**config.mk**
```make
export PLATFORM = ihp-sg13g2
export DESIGN_NAME = pwm_ramp_gen
export DESIGN_NICKNAME = d
export VERILOG_FILES = /design/src/rtl/motor_pkg.sv /design/src/rtl/pwm_period_counter.sv /design/src/rtl/pwm_ramp_gen.sv
export SDC_FILE = /design/constraint.sdc
export NUM_CORES = 1
export LEC_CHECK = 0
export ABC_AREA = 1
export BUFFER_PORTS_ARGS = -buffer_cell sg13g2_buf_4
export CELL_PAD_IN_SITES_DETAIL_PLACEMENT = 2
export CELL_PAD_IN_SITES_GLOBAL_PLACEMENT = 2
export CORE_UTILIZATION = 33
export DETAILED_ROUTE_END_ITERATION = 7
export PLACE_DENSITY_LB_ADDON = 0.15
export SYNTH_ARGS = -nofsm -noshare
export SYNTH_HDL_FRONTEND = slang
export SYNTH_SLANG_ARGS = --single-unit
export TNS_END_PERCENT = 100
```
**constraint.sdc**
```tcl
create_clock -name clk -period 1.5 [get_ports clk]
set_input_delay 0.075 -clock clk [delete_from_list [all_inputs] [get_ports clk]]
set_output_delay 0.075 -clock clk [all_outputs]
set_load 0.1 [all_outputs]
```
**src/rtl/motor_pkg.sv**
```systemverilog
`default_nettype none
// ============================================================================
// Module      : motor_pkg
// Description : Shared motor-drive types and default constants.
// Revision    : 1.0
// ============================================================================
package motor_pkg;

   localparam int DEF_CNT_W  = 10;
   localparam int DEF_PERIOD = 1000;
   localparam int DEF_STEP   = 8;

   // Commutation stage constants
   localparam logic DIR_FWD       = 1'b0;
   localparam logic DIR_REV       = 1'b1;
   localparam int   DEAD_TIME_CYC = 4;

   typedef enum logic [2:0] {
      ST_IDLE    = 3'd0,
      ST_RAMP    = 3'd1,
      ST_HOLD    = 3'd2,
      ST_REVERSE = 3'd3,
      ST_BRAKE   = 3'd4
   } ramp_state_e;

endpackage
`default_nettype wire

```
**src/rtl/pwm_period_counter.sv**
```systemverilog
`default_nettype none
// ============================================================================
// Module      : pwm_period_counter
// Description : Free-running 0..PERIOD-1 counter with start/last strobes.
// Revision    : 1.0
// ============================================================================
module pwm_period_counter
   import motor_pkg::*;
#(
   parameter int CNT_W  = DEF_CNT_W,
   parameter int PERIOD = DEF_PERIOD
) (
   input  logic             clk,
   input  logic             rst,
   output logic [CNT_W-1:0] cnt,
   output logic             period_start,
   output logic             cnt_last
);

   localparam logic [CNT_W-1:0] LAST_VAL = CNT_W'(PERIOD - 1);

   logic [CNT_W-1:0] cnt_q;
   logic [CNT_W-1:0] cnt_d;

   always_comb begin
      cnt_d = cnt_q + 1'b1;
      if (cnt_q == LAST_VAL) begin
         cnt_d = '0;
      end
   end

   always_ff @(posedge clk or posedge rst) begin
      if (rst) begin
         cnt_q <= '0;
      end else begin
         cnt_q <= cnt_d;
      end
   end

   assign cnt          = cnt_q;
   assign period_start = (cnt_q == '0);
   assign cnt_last     = (cnt_q == LAST_VAL);

endmodule
`default_nettype wire

```
**src/rtl/pwm_ramp_gen.sv**
```systemverilog
`default_nettype none
// ============================================================================
// Module      : pwm_ramp_gen
// Description : Slew-limited PWM generator with reversal and emergency brake.
// Revision    : 1.0
// ============================================================================
module pwm_ramp_gen
   import motor_pkg::*;
#(
   parameter int CNT_W  = DEF_CNT_W,
   parameter int PERIOD = DEF_PERIOD,
   parameter int STEP   = DEF_STEP
) (
   input  logic             clk,
   input  logic             rst,
   input  logic             estop,
   input  logic             cmd_valid,
   output logic             cmd_ready,
   input  logic [CNT_W-1:0] cmd_duty,
   input  logic             cmd_dir,
   output logic             pwm,
   output logic             dir,
   output logic             brake,
   output logic [CNT_W-1:0] duty_cur,
   output logic             period_start
);

   localparam logic [CNT_W:0] PERIOD_X = (CNT_W + 1)'(PERIOD);
   localparam logic [CNT_W:0] STEP_X   = (CNT_W + 1)'(STEP);

   ramp_state_e      state_q, state_d;
   logic [CNT_W-1:0] duty_q, duty_d;
   logic [CNT_W-1:0] target_q, target_d;
   logic             tdir_q, tdir_d;
   logic             dir_q, dir_d;
   logic             pwm_q, pwm_d;
   logic             brake_q, brake_d;

   logic [CNT_W-1:0] cnt;
   logic             cnt_last;
   logic             accept;
   logic [CNT_W:0]   duty_x, target_x, cmd_x, up_x;
   logic [CNT_W:0]   ramp_x, to_zero_x, clamp_x;

   pwm_period_counter #(
      .CNT_W  (CNT_W),
      .PERIOD (PERIOD)
   ) u_cnt (
      .clk          (clk),
      .rst          (rst),
      .cnt          (cnt),
      .period_start (period_start),
      .cnt_last     (cnt_last)
   );

   assign cmd_ready = !rst && !estop && (state_q != ST_REVERSE);
   assign accept    = cmd_valid && cmd_ready;

   // Ramp arithmetic carries one extra bit so neither direction can wrap.
   always_comb begin
      duty_x   = {1'b0, duty_q};
      target_x = {1'b0, target_q};
      cmd_x    = {1'b0, cmd_duty};
      up_x     = duty_x + STEP_X;
      clamp_x  = (cmd_x > PERIOD_X) ? PERIOD_X : cmd_x;
      to_zero_x = (duty_x >= STEP_X) ? (duty_x - STEP_X) : '0;
      if (duty_x < target_x) begin
         ramp_x = (up_x > target_x) ? target_x : up_x;
      end else begin
         ramp_x = (duty_x >= target_x + STEP_X) ? (duty_x - STEP_X) : target_x;
      end
   end

   always_comb begin
      state_d  = state_q;
      duty_d   = duty_q;
      target_d = target_q;
      tdir_d   = tdir_q;
      dir_d    = dir_q;

      if (estop) begin
         state_d  = ST_BRAKE;
         duty_d   = '0;
         target_d = '0;
      end else if (accept) begin
         target_d = clamp_x[CNT_W-1:0];
         tdir_d   = cmd_dir;
         if (state_q == ST_BRAKE) begin
            dir_d   = cmd_dir;
            state_d = ST_RAMP;
         end else if (cmd_dir != dir_q) begin
            state_d = ST_REVERSE;
         end else begin
            state_d = ST_RAMP;
         end
      end else begin
         case (state_q)
            ST_IDLE: begin
               duty_d   = '0;
               target_d = '0;
            end
            ST_RAMP: begin
               if (duty_q == target_q) begin
                  state_d = (target_q == '0) ? ST_IDLE : ST_HOLD;
               end else if (cnt_last) begin
                  duty_d = ramp_x[CNT_W-1:0];
               end
            end
            ST_REVERSE: begin
               // Direction flips only once a whole boundary has passed at zero duty.
               if (cnt_last) begin
                  if (duty_q == '0) begin
                     dir_d   = tdir_q;
                     state_d = ST_RAMP;
                  end else begin
                     duty_d = to_zero_x[CNT_W-1:0];
                  end
               end
            end
            default: ;
         endcase
      end

      pwm_d   = (state_d != ST_BRAKE) && (cnt < duty_q);
      brake_d = (state_d == ST_BRAKE);
   end

   always_ff @(posedge clk or posedge rst) begin
      if (rst) begin
         state_q  <= ST_IDLE;
         duty_q   <= '0;
         target_q <= '0;
         tdir_q   <= 1'b0;
         dir_q    <= 1'b0;
         pwm_q    <= 1'b0;
         brake_q  <= 1'b0;
      end else begin
         state_q  <= state_d;
         duty_q   <= duty_d;
         target_q <= target_d;
         tdir_q   <= tdir_d;
         dir_q    <= dir_d;
         pwm_q    <= pwm_d;
         brake_q  <= brake_d;
      end
   end

   assign pwm      = pwm_q;
   assign dir      = dir_q;
   assign brake    = brake_q;
   assign duty_cur = duty_q;

endmodule
`default_nettype wire
```
==> flow_summary.ini, run 1 <==
[run_status]
status = finished with violations
failed_checks = negative setup slack

[timing]
worst_pin_slew_ns = 0.2396
fin_crit_ns = 1.601
fin_ws_ns = -0.1011
rsz0062_at_grt = true
setup_violations = 10
fin_tns_setup_ns = -0.5201
maxSlewViolCount = 0
fmax_mhz = 624.6
fin_skew_ns = 0.007953
hold_viol = 0
drv_fanout = 0
max_slew_margin_pct = 90.44
period_share_pct = 106.7

[finish]
antenna_cells = 0
syn2layout_area_growth_pct = 38.00
drive_above_1_share_pct = 28.20
fin_nets = 581
fill_cells = 1006

[route]
drt_iter0_markers = 151
viasPerCell = 5.611
drc = 0
detail_route.first_pass.iterations = 4
num_vias = 3204
finalWirelength_mm = 15.40
ant_nets = 0
detail_route.wl_per_cell_um = 26.97

[worst_setup_path]
crit_required_ns = 1.62
crit_type = reg2reg
cp.arrival_ns = 1.72
slowest_delay_ns = 0.23
setup.worst_path.end_class = register
path_cells = buf_1 > nand2_2 > nor2_2 > buf_1 > xnor2_1 > buf_2 > a22oi_1 > nand2_2 > nand2_2 > nand2_2 > nand3_1 > buf_8 > buf_8 > nor2_2 > nor3_1 > nor2_1
slowest_stage = dfrbpq_2
cp_top_family = simple AND/OR/NAND/NOR gates
crit_buf_inv = 5
rrSetupSlack_ns = -0.10
cp_common_cell = nand2_2
start_kind = register
critPathMaxFanout = 8

[placed_design]
pre_cts_ws_ns = -0.2277
dpl.hpwl_mm = 12.12
gp_congestion = 0.4819
numPortBuffers = 29

[cts]
clkSlewWorstSetupHoldPaths_ns = 0.05
clk_path_buf_depth = 2
cts_tree = built
insertion_delay_ns = 0.24
cts_buffers = 9
cts_root_buf = buf_4
htreeDepth = 3
cts.sinks = 37

[floorplan]
dieArea_sq_um = 24710
die_x_um = 157.2
tap_cells = 0
ios = 30
initial_core_util_pct = 34.49
rows = 31
core-area_sq_um = 14290
die_y_um = 157.2

[yosys]
ys_warn_count = 1
synth_comb_area_leader = simple AND/OR/NAND/NOR gates
ys_ff_latch = 37
synth_xor_xnor_area_share_pct = 4.419
avgSynthCellArea_sq_um = 12.23
synth_area_leaders = dfrbpq_1 (37%), nand2_1 (11%), nor2_1 (9.0%)
synth_compound_area_share_pct = 12.36
seq_area_frac_synth_pct = 36.79
synth.largest_area_cell = dfrbpq_1
yosys.area_share.simple_pct = 37.23
syn_inst = 403
synthMuxAreaShare_pct = 0.7365
syn-num-nets = 418
synth_top_area_share_pct = 36.79
yosysUniqueCellTypes = 28
synth_area_sq_um = 4928

[global_route]
grt_max_degree = 9
grt_pass1_vias = 3404
grt_remaining_overflow = 0
use_metal3_pct = 12.82
top_usage_layer = Metal2
metal2_usage_pct = 21.95
grt_util_metal4_pct = 0.2572
grt_pass1_wl_mm = 23.26
grt_usage_pct = 8.497
antenna_found_initial = 0

[power]
pwr_density_cell_nw_per_um2 = 418.5
leakagePower_uw = 0.4884
worst_ir_drop_vdd_mv = 6.351

[job]
drv_cap = 0

[worst_hold_path]
min_path_type = in2reg
==> repair_timing <==
action,CTS,global route
hold buffers,2,3
endpoints found under the hold margin,2,3
cloned,0,0
setup buffers,22,12
pin swaps,12,14
resized for setup,27,45
setup endpoints to repair,14,14
==> placed cells by master, fill, tap and decap left out, drive strengths merged <==
cell type | Yosys | routed
nor4 | 6 | 6
o21ai | 27 | 27
a22oi | 14 | 14
nor3 | 14 | 14
a21o | 3 | 3
nor2 | 71 | 71
nor2b | 6 | 6
mux2 | 2 | 2
xor2 | 1 | 1
nand2 | 89 | 89
inv | 61 | 64
a21oi | 17 | 17
xnor2 | 14 | 14
dfrbpq | 37 | 37
nand4 | 3 | 3
dlygate4sd3 | 0 | 5
nand3 | 26 | 26
buf | 4 | 164
a221oi | 1 | 1
and2 | 1 | 1
nand2b | 6 | 6
==> logic make-up (layout without fill, tap and decap cells) <==
| family | Yosys count | after routing |
|---|---|---|
| compound gates | 62 | 62 |
| mux | 2 | 2 |
| xor+xnor | 15 | 15 |
| buf+inv | 65 | 233 |
| flops | 37 | 37 |
| simple gates | 222 | 222 |
==> final cells by class <==
cell class,count,area (sq um),share of cell area [%]
multi-input cells,301,2901,42.66
clock buffers,13,159.7,2.348
clock inverters,3,16.33,0.2401
inverters,61,370.1,5.443
repair buffers,156,1517,22.31
flip-flops and latches,37,1836,27.00
==> worst paths after layout <==
| check | start | cells past startpoint | to |
|---|---|---|---|
| max in group asynchronous | rst | 4 | dir$_DFFE_PP0P_ |
| worst min register to register | u_cnt.cnt[2]$_DFF_PP0_ | 1 | u_cnt.cnt[2]$_DFF_PP0_ |
| worst max-delay path | duty_cur[5]$_DFFE_PP0P_ | 16 | duty_cur[6]$_DFFE_PP0P_ |
| worst max register to register | duty_cur[5]$_DFFE_PP0P_ | 16 | duty_cur[6]$_DFFE_PP0P_ |
| worst min-delay path | cmd_duty[0] | 3 | target_q[0]$_DFFE_PP0P_ |
| min in group asynchronous | rst | 2 | u_cnt.cnt[9]$_DFF_PP0_ |
==> synthesized netlist by cell type <==
library cell / instances
buf_1: 1
a21o_1: 3
o21ai_1: 27
and2_1: 1
nor3_1: 14
inv_1: 52
nor4_1: 5
dfrbpq_1: 37
buf_8: 2
nand2b_1: 6
nor2_2: 10
nor2_1: 61
a21oi_2: 1
xnor2_1: 14
buf_4: 1
xor2_1: 1
a221oi_1: 1
nor2b_2: 1
inv_2: 9
nand4_1: 3
a22oi_1: 14
mux2_1: 2
nand3_1: 26
a21oi_1: 16
nand2_2: 12
nor4_2: 1
nand2_1: 77
nor2b_1: 5
==> routing by layer <==
layer / vias up / wire length [um]
Metal5: - / 0
Metal3: 50 / 6243
Metal1: 1666 / -
Metal2: 1488 / 8770
Metal4: 0 / 386
==> stage by stage <==
step	power [uW]	std cells	hold WS, ns	util (%)	cell area [sq um]
after global routing	2980	571	0.00003317	47.60	6800
final	2846	571	0.02217	47.60	6800
after detailed placement	2200	518	0.2570	42.01	6002
after floorplan	1928	403	0.1744	-	4959
after global placement	2178	518	0.2484	42.01	6002
after CTS	2784	557	0.0009523	45.30	6472
==> worst min-delay path, delay by kind of cell <==
kind                   cells  cell delay (ns)
and+or+nand+nor            1             0.04
buffers and inverters      1             0.06
AOI/OAI and AO/OA          1             0.05
==> state kept, by name (all words and copies together), names as in the netlist <==
| name | count |
|---|---|
| duty_cur | 10 |
| brake | 1 |
| tdir_q | 1 |
| dir | 1 |
| u_cnt.cnt | 10 |
| state_q | 3 |
| target_q | 10 |
| pwm | 1 |
==> power by group <==
group | internal (uW) | total (uW) | switching (uW)
clock | 256 | 523 | 266
sequential | 1400 | 1450 | 44.1
combinational | 335 | 877 | 541
total | 1990 | 2850 | 851
No activity file was read; power rests on OpenSTA's default activity.
==> inputs of run 2 (changes only) <==
--- a/config.mk
+++ b/config.mk
@@ -9,7 +9,8 @@
 export BUFFER_PORTS_ARGS = -buffer_cell sg13g2_buf_4
 export CELL_PAD_IN_SITES_DETAIL_PLACEMENT = 2
 export CELL_PAD_IN_SITES_GLOBAL_PLACEMENT = 2
-export CORE_UTILIZATION = 33
+export CORE_UTILIZATION = 34
+export CTS_BUF_LIST = sg13g2_buf_8
 export DETAILED_ROUTE_END_ITERATION = 7
 export PLACE_DENSITY_LB_ADDON = 0.15
 export SYNTH_ARGS = -nofsm -noshare
==> run 2 against run 1 <==
Net effect: the run still ends with negative setup slack unresolved; non-clock buffer count decreased by 7; design area decreased by 1.6%; first-iteration DRC count increased by 21%; via count increased by 0.25%; critical path depth increased by 2; sequential power about the same; worst hold slack improved by 0.057 ns; global-route usage increased by 0.35 points.
==> flow_summary.ini, run 2 (synthesized netlist as in run 1, its figures left out) <==
[run_status]
status = finished with violations
failed_checks = negative setup slack

[timing]
drv_fanout = 0
maxSlewViolCount = 0
fin_ws_ns = -0.1597
fin_crit_ns = 1.660
hold_viol = 0
fin_skew_ns = 0.004181
rsz0062_at_grt = true
worst_pin_slew_ns = 0.3100
setup_violations = 13
max_slew_margin_pct = 87.64
fmax_mhz = 602.5
period_share_pct = 110.6

[worst_setup_path]
cp.arrival_ns = 1.72
crit_type = reg2reg
critPathMaxFanout = 6
cp_top_family = simple AND/OR/NAND/NOR gates
crit_required_ns = 1.56
slowest_stage = dfrbpq_2
start_kind = register
crit_buf_inv = 3
path_cells = nor2_2 > buf_1 > nor2_2 > inv_1 > o21ai_1 > nor2b_1 > nand2_1 > nand2_1 > nand2_1 > nand2_1 > nand2_1 > nand2_2 > nand2_2 > nand3_1 > buf_4 > nor2_1 > nand2_2 > nand2_2
cp_common_cell = nand2_1
setup.worst_path.end_class = register
slowest_delay_ns = 0.20

[worst_hold_path]
min_path_type = in2reg

[floorplan]
ios = 30
rows = 31
die_y_um = 155.4
dieArea_sq_um = 24150
die_x_um = 155.4
initial_core_util_pct = 35.05
core-area_sq_um = 14060
tap_cells = 0

[power]
p_sw_uw = 886.5
p_int_uw = 2170
pwr-share-seq_pct = 47.3
power_switching_share_pct = 29.00
pwr_density_cell_nw_per_um2 = 457.0
power.share.clock_pct = 25.1
worst_ir_drop_vdd_mv = 12.31
combPwrFrac_pct = 27.6
leakagePower_uw = 0.4793

[route]
routed.top_layer = Metal4
wl_metal2_mm = 9.034
detail_route.first_pass.iterations = 4
num_vias = 3212
finalWirelength_mm = 15.64
viasPerCell = 5.695
detail_route.wl_per_cell_um = 27.73
drc = 0
drt_iter0_markers = 183
ant_nets = 0
route.metal3.wl_mm = 6.357
metal4_length_um = 248

[finish]
final_common_cell = buf_1
syn2layout_area_growth_pct = 35.75
final_cell_mix = buf_1 (102), nand2_1 (63), inv_1 (54), nor2_1 (49), buf_4 (33)
antenna_cells = 0
fin_cells = 564
utilization_pct = 47.57
fin_nets = 574
drive_above_1_share_pct = 24.47
final_area_sq_um = 6690

[placed_design]
placed_cells = 527
place_area_sq_um = 6091
numPortBuffers = 29
gp_congestion = 0.4776
dpl.hpwl_mm = 12.12

[cts]
cts.sinks = 37
insertion_delay_ns = 0.17
clkSlewWorstSetupHoldPaths_ns = 0.03
clk_path_buf_depth = 2
cts_root_buf = buf_8
htreeDepth = 3
cts_buffers = 9
cts_tree = built

[global_route]
grt_pass1_vias = 3457
grt_max_degree = 9
grt_pass1_wl_mm = 23.89
grt_remaining_overflow = 0
grt_usage_pct = 8.850
antenna_found_initial = 0

[job]
drv_cap = 0
run 2: cell count changes in the layout (fill, tap and decap cells not counted), moves of 3 or more:
cell | previous run | this run
buf_4 | 41 | 33
nand2_2 | 38 | 26
buf_8 | 5 | 13
buf_2 | 14 | 10
inv_2 | 15 | 12
nand2_1 | 51 | 63
inv_1 | 47 | 54
dlygate4sd3_1 | 5 | 0
run 2: final timing paths:
kind | start | endpoint | slack (ns) | depth (start not counted)
worst max register to register | duty_cur[4]$_DFFE_PP0P_ | duty_cur[1]$_DFFE_PP0P_ | -0.16 | 18
worst max-delay path | duty_cur[4]$_DFFE_PP0P_ | duty_cur[1]$_DFFE_PP0P_ | -0.16 | 18
max in group asynchronous | rst | u_cnt.cnt[3]$_DFF_PP0_ | 0.84 | 4
worst min-delay path | cmd_duty[4] | target_q[4]$_DFFE_PP0P_ | 0.08 | 3
min in group asynchronous | rst | u_cnt.cnt[9]$_DFF_PP0_ | 0.27 | 2
worst min register to register | u_cnt.cnt[2]$_DFF_PP0_ | u_cnt.cnt[2]$_DFF_PP0_ | 0.28 | 1
run 2: routing by layer:
metal / vias up / GRT usage (%)
Metal4: 0 / 0
Metal1: 1655 / -
Metal5: - / 0
Metal2: 1511 / 23.46
Metal3: 46 / 13.12
run 2: worst reg2reg max path: stages (launching register included):
cell and delay, ns:
dfrbpq_2 0.20, nor2_2 0.06, buf_1 0.10, nor2_2 0.07, inv_1 0.06, o21ai_1 0.10
nor2b_1 0.06, nand2_1 0.05, nand2_1 0.07, nand2_1 0.04, nand2_1 0.06, nand2_1 0.05
nand2_2 0.06, nand2_2 0.06, nand3_1 0.12, buf_4 0.14, nor2_1 0.11, nand2_2 0.08
nand2_2 0.03
run 2: area by class of cell:
class,count,area [sq um]
multi-input cells,301,2836
inverters,61,364.7
clock buffers,9,212.3
flip-flops and latches,37,1834
repair buffers,149,1404
fillers,1001,7372
clock inverters,7,38.10
run 2: repair_timing:
action,CTS,global route
pin swaps,10,17
setup buffers,13,10
resized for setup,14,32
hold buffers,0,0
endpoints found under the hold margin,0,0
setup endpoints to repair,14,15
run 2: metrics by stage:
step | setup slack (ns) | TNS [ns] | hold WS (ns) | total power [uW]
5_1_grt | -0.3559 | -3.674 | 0.06290 | 3199
3_3_place_gp | -0.2561 | -2.380 | 0.2506 | 2189
4_1_cts | -0.1221 | -1.026 | 0.06927 | 3020
3_5_place_dp | -0.2498 | -2.507 | 0.2581 | 2212
6_report | -0.1597 | -1.381 | 0.07908 | 3057
2_1_floorplan | -0.1442 | -1.539 | 0.1744 | 1928
run 2: power groups by stage:
| stage | sequential (uW) | clock [uW] | combinational, uW |
|---|---|---|---|
| global route | 1450 | 834 | 914 |
| CTS | 1440 | 787 | 789 |
| detailed placement | 1460 | 0 | 754 |
| global placement | 1450 | 0 | 735 |
| floorplan | 1590 | 0 | 340 |
| finish | 1450 | 769 | 843 |
